<file path="src/rtl/paint_dispenser_pkg.sv">
// paint_dispenser_pkg: channel indices and per-channel state encoding shared with the sequencer
package paint_dispenser_pkg;
  localparam int CH_R = 2;
  localparam int CH_Y = 1;
  localparam int CH_B = 0;
  typedef enum logic [1:0] {IDLE, LOAD, RUN, DONE} ch_state_e;
endpackage

</file>
<file path="src/rtl/paint_dispenser_dispense_channel.sv">
// dispense_channel: one pump channel that runs its motor for target x TICKS_PER_UNIT cycles
module dispense_channel
  import paint_dispenser_pkg::*;
#(
  parameter int CNT_W          = 8,
  parameter int TICKS_PER_UNIT = 50000
) (
  input  logic             clk,
  input  logic             reset,
  input  logic             en,
  input  logic [CNT_W-1:0] target,
  output logic             flag,
  output logic             motor_on,
  output logic             step,
  output logic             busy
);
  localparam int TW = $clog2(TICKS_PER_UNIT);
  ch_state_e        state, next_state;
  logic [TW-1:0]    timer;
  logic [CNT_W-1:0] units, tgt;
  logic             tick;
  assign tick = timer == TW'(TICKS_PER_UNIT - 1);
  // state register
  always_ff @(posedge clk or negedge reset)
    if (!reset) state <= IDLE;
    else state <= next_state;
  // next state: dropping en always returns to IDLE, which also discards a partial run
  always_comb begin
    next_state = state;
    case (state)
      IDLE: next_state = en ? LOAD : IDLE;
      LOAD: next_state = !en ? IDLE : (target == '0 ? DONE : RUN);
      RUN:  next_state = !en ? IDLE : (tick && CNT_W'(units + 1'b1) == tgt ? DONE : RUN);
      DONE: next_state = en ? DONE : IDLE;
      default: next_state = IDLE;
    endcase
  end
  // target latch, unit timer and unit counter
  always_ff @(posedge clk or negedge reset)
    if (!reset) begin
      timer <= '0;
      units <= '0;
      tgt   <= '0;
    end else if (state == LOAD) begin
      timer <= '0;
      units <= '0;
      tgt   <= target;
    end else if (state == RUN) begin
      timer <= tick ? '0 : timer + 1'b1;
      units <= units + CNT_W'(tick);
    end
  // outputs decoded from registered state and timer
  always_comb begin
    flag     = state == DONE;
    motor_on = state == RUN;
    step     = state == RUN && tick;
    busy     = state == LOAD || state == RUN;
  end
endmodule

</file>
<file path="src/rtl/paint_dispenser.sv">
// paint_dispenser: three independent pump channels driven by the sequencer's one-hot enables
module paint_dispenser
  import paint_dispenser_pkg::*;
#(
  parameter int CNT_W          = 8,
  parameter int TICKS_PER_UNIT = 50000
) (
  input  logic             clk,
  input  logic             reset,
  input  logic [2:0]       motor_en,
  input  logic [CNT_W-1:0] target_r,
  input  logic [CNT_W-1:0] target_y,
  input  logic [CNT_W-1:0] target_b,
  output logic [2:0]       flags,
  output logic [2:0]       motor_on,
  output logic [2:0]       step,
  output logic             busy
);
  logic [CNT_W-1:0] tgt [3];
  logic [2:0]       ch_busy;
  assign tgt[CH_R] = target_r;
  assign tgt[CH_Y] = target_y;
  assign tgt[CH_B] = target_b;
  assign busy = |ch_busy;
  for (genvar i = 0; i < 3; i++) begin : g_ch
    dispense_channel #(
      .CNT_W(CNT_W),
      .TICKS_PER_UNIT(TICKS_PER_UNIT)
    ) u_ch (
      .clk(clk),
      .reset(reset),
      .en(motor_en[i]),
      .target(tgt[i]),
      .flag(flags[i]),
      .motor_on(motor_on[i]),
      .step(step[i]),
      .busy(ch_busy[i])
    );
  end
endmodule

</file>
<file path="config.mk">
export PLATFORM = ihp-sg13g2
export DESIGN_NAME = paint_dispenser
export DESIGN_NICKNAME = d
export VERILOG_FILES = /design/src/rtl/paint_dispenser_pkg.sv /design/src/rtl/paint_dispenser_dispense_channel.sv /design/src/rtl/paint_dispenser.sv
export SDC_FILE = /design/constraint.sdc
export NUM_CORES = 1
export LEC_CHECK = 0
export BUFFER_PORTS_ARGS = -buffer_cell sg13g2_buf_4
export CORE_MARGIN = 20
export CORE_UTILIZATION = 50
export DETAILED_ROUTE_END_ITERATION = 8
export GPL_TIMING_DRIVEN = 0
export MAX_ROUTING_LAYER = Metal4
export PLACE_DENSITY = 0.72
export SLEW_MARGIN = 20
export SYNTH_ARGS = -nofsm -noshare
export SYNTH_HDL_FRONTEND = slang
export SYNTH_HIERARCHICAL = 1
export SYNTH_SLANG_ARGS = --single-unit
</file>
<file path="constraint.sdc">
create_clock -name clk -period 3 [get_ports clk]
set_input_delay 0.15 -clock clk [delete_from_list [all_inputs] [get_ports clk]]
set_output_delay 0.15 -clock clk [all_outputs]
set_load 0.005 [all_outputs]
</file>
==> results.md, run 1 <==
- GPL Wtd Cong: 0.6270
- Combinational fraction of design power: 0.113
- Worst r2r path cells: 6
- Residual DRC: 0
- Drt pass-1 iters: 5
- TritonCTS clock tree: done
- Initial core utilization: 0.5183
- Share of cells above drive strength 1: 0.09770
- # nets final: 891
- Clock root cell: buf_8
- Cell variety after synth: 30
- Syn_area_per_cell: 15.43 sq um
- Metal2 WL: 12230 um
- Vias in the first global route: 5838
- Largest area contributor in the netlist: dfrbpq_1
- First-pass GRT wire length: 37560 um
- Beginning of the critical path: g_ch[0].u_ch/state[1]
- WL final: 23460 um
- Area growth syn-to-layout: 15.31%
- Worst path required time: 2850 ps
- Max-slew headroom: 0.8722
- Total power: 0.003726 W
- Sw frac: 0.1902
- P_leak: 639.5 nW
- Arrival time worst endpoint: 1870 ps
- WL Metal3: 9990 um
- Post-layout min period: 2024 ps
- Sequential share of the synthesized area: 0.4311
- P per Cell Area: 278.8 nW/um^2
- Status: complete, but fails checks
- Most area-consuming cells after synthesis: dfrbpq_1, o21ai_1, mux2_1
- Tap cells: 0
- Routed wl Metal4: 1236 um
- Most frequent cells after synthesis: dfrbpq_1, o21ai_1, nand2_1, nand3_1, nor2_1
- Tot GR Track Use: 0.1202
- Chip width: 192.3 um
- Max-fanout violation count: 1
- #FFs+latches synth: 102
- RSZ-0062 raised after global routing: no
- Max Cap Violations: 0
- Worst VDD drop: 4851 uV
- Startpoint type of the worst setup path: flip-flop
- Final Hold Fails: 0
- FF-to-FF setup slack: 1460 ps
- Compound-Gate Fraction of Synth Area: 0.1216
- Int Power: 0.003016 W
- Critical path capture point type: primary output
- Sequential cell area: 4997 sq um
- Pin count of the biggest net entering global routing: 17
- Simple logic cell fraction of the synthesized area: 0.3186
- Row Count: 39
- Via density: 7.079
- Fin crit share: 0.6746
- Syn Inst Count: 751
- Crit-path max FO: 8
- Ys Warns: 6
- Hold slack: 45.31 ps
- IO Pins: 39
- Fmax: 494.1 MHz
- Clock Skew: 10.05 ps
- Htree depth: 4
- Antenna violation net count after detailed routing: 0
- Reg power frac: 0.560
- Global route total overflow: 0
- Area of the multi-input gates: 6093 sq um
- Die footprint: 36960 sq um
- Clock network fraction of total power: 0.326
- Setup crit end: busy
- HP Class: primary input to flip-flop
- Bufs on Longest Clock Path: 2
- # fillers: 1153
- Post-synthesis mux area share: 0.05166
- Die H: 192.3 um
- Final setup TNS: 0 ps
- XOR/XNOR Fraction of Synth Area: 0.03381
- Initial antenna violation count: 0
- Total CTS buffers: 17
- Post_cts resized: 0
- Max-slew violation count: 0
- Worst slew pin tran: 320.4 ps
- Worst-path clk slew: 30 ps
- Ant. Diodes: 0
- Failing checks: fanout limit
- DR WL/cell: 26.97 um
- Worst R2R End: g_ch[2].u_ch/state[0]
- RR Startpoint: g_ch[2].u_ch/timer[2]
- Net Sw Power: 0.0007086 W
- Cell Area, Synth: 11590 sq um
- Placeable Area: 22360 sq um
- Most frequent cell after synthesis: dfrbpq_1
- Hpwl dp: 17710 um
- Post-synth net total: 780
- Top cell type's share of synthesized area: 0.4311
- Final number of setup-violating endpoints: 0
- DR iter-0 viols: 387
- Clock Latency Late Sink: 300 ps
- Clk sinks: 102
- Via count: 6159
- Ys flop type: dfrbpq_1
- Critical path class: flip-flop to primary output
- Largest family of logic cells by synthesized area: simple AND/OR/NAND/NOR gates
- IO buf count: 38
==> metal layers <==
layer / GRT usage / share of wire / vias up
Metal1: - / - / 3037
Metal2: 0.2286 / 0.52 / 2864
Metal3: 0.1284 / 0.43 / 258
Metal4: 0.0009750 / 0.053 / 0
Metal5: - / 0 / -
==> registers in the layout, summed over array words and instances (netlist names) <==
register	count
g_ch.u_ch/units	24
g_ch.u_ch/timer	48
g_ch.u_ch/tgt	24
g_ch.u_ch/state	6
==> stage by stage <==
stage                     std cells  utilization  area [sq um]  setup WS [ps]
final                           870       0.5977         13360          976.1
after global routing            870       0.5977         13360          779.5
after CTS                       870       0.5977         13360          918.7
after detailed placement        840       0.5596         12510           1260
after global placement          789       0.5430         12140           1350
after floorplan                 751            -         11590           1787
==> area by class of cell <==
type	instances	share of cell area
inverters	33	0.01344
flip-flops and latches	102	0.3739
clock buffers	17	0.05607
repair buffers	92	0.07263
clock inverters	10	0.004073
plain buffers	39	0.02403
multi-input cells	577	0.4559
==> worst min path at each step <==
stage / from / to / slack [ps] / depth (start not counted)
detailed placement: motor_en[0] / g_ch[0].u_ch/state[1] / 320 / 2
global placement: g_ch[1].u_ch/timer[3] / g_ch[1].u_ch/timer[3] / 310 / 2
CTS: target_r[5] / g_ch[2].u_ch/tgt[5] / 30 / 2
floorplan: motor_en[0] / g_ch[0].u_ch/state[1] / 240 / 1
global route: target_y[5] / g_ch[1].u_ch/tgt[5] / 9 / 2
finish: target_y[4] / g_ch[1].u_ch/tgt[4] / 50 / 2
==> layout by cell type, fill, tap and decap left out, drive strengths merged, types with 21 or more instances in the layout <==
cell      n
mux2     33
nand4    39
inv      43
nand3    60
dfrbpq  102
nand2    69
o21ai    72
a21oi    33
buf     145
nor3     33
nor4     36
xnor2    21
nor2     45
==> cells by family after synthesis <==
logic type             Yosys count
multiplexers                    33
XOR/XNOR                        27
AO/OA/AOI/OAI                  141
flip-flops                     102
buffers and inverters           72
AND/OR/NAND/NOR                376
==> what timing repair did <==
item,CTS,global route
endpoints found under the hold margin,3,0
setup buffers,0,0
hold buffers,3,0
==> worst max-delay path: stages, from the launching register on <==
cell and delay, ps:
dfrbpq_1 170, buf_1 170, inv_1 120, buf_1 180
nand2_1 190, buf_1 150, buf_1 220, nand2_1 120
or3_1 180, buf_4 80
==> power by group through the flow <==
stage / sequential, W / clock, W / combinational (W)
6_report: 0.00209 / 0.00122 / 0.000422
5_1_grt: 0.00210 / 0.00129 / 0.000460
4_1_cts: 0.00209 / 0.00123 / 0.000421
3_5_place_dp: 0.00210 / 0 / 0.000413
3_3_place_gp: 0.00210 / 0 / 0.000374
2_1_floorplan: 0.00208 / 0 / 0.000268
Power figures use the tool's default switching activity.
==> run 2, diff against run 1 <==
--- a/config.mk
+++ b/config.mk
@@ -5,13 +5,14 @@
 export SDC_FILE = /design/constraint.sdc
 export NUM_CORES = 1
 export LEC_CHECK = 0
+export ABC_AREA = 1
 export BUFFER_PORTS_ARGS = -buffer_cell sg13g2_buf_4
 export CORE_MARGIN = 20
 export CORE_UTILIZATION = 50
 export DETAILED_ROUTE_END_ITERATION = 8
 export GPL_TIMING_DRIVEN = 0
 export MAX_ROUTING_LAYER = Metal4
-export PLACE_DENSITY = 0.72
+export PLACE_DENSITY = 0.76
 export SLEW_MARGIN = 20
 export SYNTH_ARGS = -nofsm -noshare
 export SYNTH_HDL_FRONTEND = slang
==> constraint.sdc (replaced) <==
create_clock -name clk -period 1.82 [get_ports clk]
set_input_delay 0.091 -clock clk [delete_from_list [all_inputs] [get_ports clk]]
set_output_delay 0.091 -clock clk [all_outputs]
set_load 0.005 [all_outputs]
==> run 2 against run 1 <==
The run still ends with fanout limit unresolved. Sequential share of layout area rose by 4.8 points. Synthesized cell count fell by 9.7%. Clock power rose by 63%. Synthesized area fell by 15%. Worst setup slack got worse by 710 ps. First-iteration DRC count fell by 30%. Global-route usage fell by 1.8 points. Count of clock-buffer cells in the layout did not move. Non-clock buffer count fell by 36. Core utilization rose by 2.3 points. Total power rose by 64%. Critical path type unchanged. Highest routed layer unchanged.
==> results.md, run 2 <==
- Status: complete, but fails checks
- Failing checks: fanout limit
- Vias in the first global route: 4834
- Final Hold Fails: 0
- Biggest register: g_ch.u_ch/timer
- Placed cell count: 742
- Util after Layout: 0.6209
- Placed cell area: 10630 sq um
- Slowest Stage Delay on Critical Path: 230 ps
- Cell variety after synth: 23
- Htree depth: 4
- Via count: 4737
- Max reg flops: 48
- Largest area contributor in the netlist: dfrbpq_1
- Int Power: 0.004989 W
- Critical path capture point type: primary output
- # nets final: 815
- P per Cell Area: 515.3 nW/um^2
- Worst R2R End: g_ch[0].u_ch/state[0]
- Cell Area, Synth: 9890 sq um
- Tap cells: 0
- TritonCTS clock tree: done
- Ant. Diodes: 0
- Crit path depth: 8
- Fmax: 645.3 MHz
- Residual DRC: 0
- Ys Warns: 6
- Crit-path max FO: 8
- Worst slew pin tran: 276.8 ps
- Clock network fraction of total power: 0.325
- IO Pins: 39
- Final number of setup-violating endpoints: 0
- DR iter-0 viols: 270
- Worst path required time: 1730 ps
- Net Sw Power: 0.001113 W
- Grt Metal2 use: 0.1977
- Hpwl dp: 13160 um
- #FFs+latches synth: 102
- Area growth syn-to-layout: 19.74%
- Sequential share of the synthesized area: 0.5052
- Critical path class: flip-flop to primary output
- Worst VDD drop: 9580 uV
- IO buf count: 38
- Worst-path clk slew: 30 ps
- Max Cap Violations: 0
- Drt pass-1 iters: 4
- Total CTS buffers: 17
- Global route total overflow: 0
- Arrival time worst endpoint: 1460 ps
- RSZ-0062 raised after global routing: no
- Chip width: 180.6 um
- Placeable Area: 19070 sq um
- Most frequent cells after synthesis: nand2_1, dfrbpq_1, inv_1, nor2_1, a21oi_1
- Initial core utilization: 0.5186
- Clock root cell: buf_8
- Clk sinks: 102
- Setup crit end: busy
- Ys flop type: dfrbpq_1
- Top Registers: g_ch.u_ch/timer x48, g_ch.u_ch/tgt x24, g_ch.u_ch/units x24
- Most common cell after layout, fill and taps aside: nand2_1
- Critical path, cell by cell: inv_1 > nor2_1 > nor2_1 > inv_1 > buf_1 > nor2_2 > nand2_2 > buf_4
- WL final: 17660 um
- GR peak layer: Metal2
- Max-slew headroom: 0.8896
- Share of cells above drive strength 1: 0.1285
- Tot GR Track Use: 0.1021
- Beginning of the critical path: g_ch[0].u_ch/state[0]
- Bufs on Longest Clock Path: 2
- Final setup TNS: 0 ps
- Post-Layout Inst Area: 11840 sq um
- RR Startpoint: g_ch[0].u_ch/units[0]
- Reg power frac: 0.569
- Finished Layout Cells: 794
- HP Class: primary input to flip-flop
- Buffers and inverters on the worst path: 4
- Post-layout min period: 1550 ps
- Row Count: 36
- Syn Inst Count: 678
- Die H: 180.6 um
- Hold slack: 23.82 ps
- WHS Path Cells: 3
- Die footprint: 32630 sq um
- GR Util Metal4: 0.0005469
- Commonest cells after routing, fill and taps aside: nand2_1, dfrbpq_1, inv_1
- Worst r2r path cells: 9
- Pin count of the biggest net entering global routing: 17
- Slowest-stage cell, CP: nor2_1
- Most area-consuming cells after synthesis: dfrbpq_1, nand2_1, a21oi_1
- Max-slew violation count: 0
- Max-fanout violation count: 1
- First-pass GRT wire length: 29200 um
- Post-synth net total: 707
- Via density: 5.966
- Syn_area_per_cell: 14.59 sq um
- Top cell type's share of synthesized area: 0.5052
- FF-to-FF setup slack: 500 ps
- Clock Skew: 15.46 ps
- Sw frac: 0.1824
- Initial antenna violation count: 0
- Post-CTS Setup Inserts: 0
- Fin crit share: 0.8515
- Combinational fraction of design power: 0.106
- GPL Wtd Cong: 0.6435
- Antenna violation net count after detailed routing: 0
- Clock Latency Late Sink: 300 ps
- DR WL/cell: 22.25 um
- Largest delay share family, worst path: simple AND/OR/NAND/NOR gates
- Metal3 GRT Util: 0.1068
- Most frequent cell after synthesis: nand2_1
- P_leak: 532.5 nW
- Startpoint type of the worst setup path: flip-flop
[run 2: power by group through the flow]
stage	combinational [W]	clock, W	sequential, W
6_report	0.000644	0.00199	0.00347
5_1_grt	0.000720	0.00209	0.00349
4_1_cts	0.000646	0.00201	0.00348
3_5_place_dp	0.000602	0	0.00350
3_3_place_gp	0.000555	0	0.00350
2_1_floorplan	0.000398	0	0.00347
[run 2: timing repair]
item,in CTS,in global routing
hold buffers,25,0
resized for setup,0,0
endpoints found under the hold margin,27,0
[run 2: final cells by class]
class / count / area, sq um
fillers: 947 / 7230
flip-flops and latches: 102 / 4997
inverters: 88 / 484.4
clock inverters: 10 / 54.43
multi-input cells: 482 / 4365
clock buffers: 17 / 749.3
repair buffers: 89 / 1149
plain buffers: 6 / 43.55
[run 2: logic make-up (layout without fill, tap and decap cells)]
group / Yosys count / in the layout / share of synthesized area
xor+xnor: 21 / 21 / 0.03082
mux: 12 / 12 / 0.02201
flops: 102 / 102 / 0.5052
simple gates: 347 / 347 / 0.2933
compound gates: 102 / 102 / 0.09520
buf+inv: 94 / 210 / 0.05339
[run 2: worst min-delay path by stage]
| stage | start | endpoint | slack [ps] |
|---|---|---|---|
| finish | target_y[7] | g_ch[1].u_ch/tgt[7] | 20 |
| global route | target_y[7] | g_ch[1].u_ch/tgt[7] | 2 |
| CTS | target_b[7] | g_ch[0].u_ch/tgt[7] | 5 |
| detailed placement | motor_en[0] | g_ch[0].u_ch/state[1] | 260 |
| global placement | motor_en[0] | g_ch[0].u_ch/state[1] | 260 |
| floorplan | motor_en[0] | g_ch[0].u_ch/state[1] | 180 |
[run 2: worst min-delay path, stage by stage]
cell and delay, ps:
buf_4 70, nor2_1 50, a21oi_1 50
[run 2: metal layers]
layer   vias to the layer above  routed length, um
Metal5                        -                  0
Metal4                        0                694
Metal3                      115               7128
Metal2                     2127               9840
Metal1                     2495                  -
[run 2: stage by stage]
stage	worst slack, ps	total power [W]
final	270.2	0.006103
after global routing	103.5	0.006302
after CTS	216.5	0.006134
after detailed placement	470.1	0.004104
after global placement	512.2	0.004050
after floorplan	733.0	0.003872
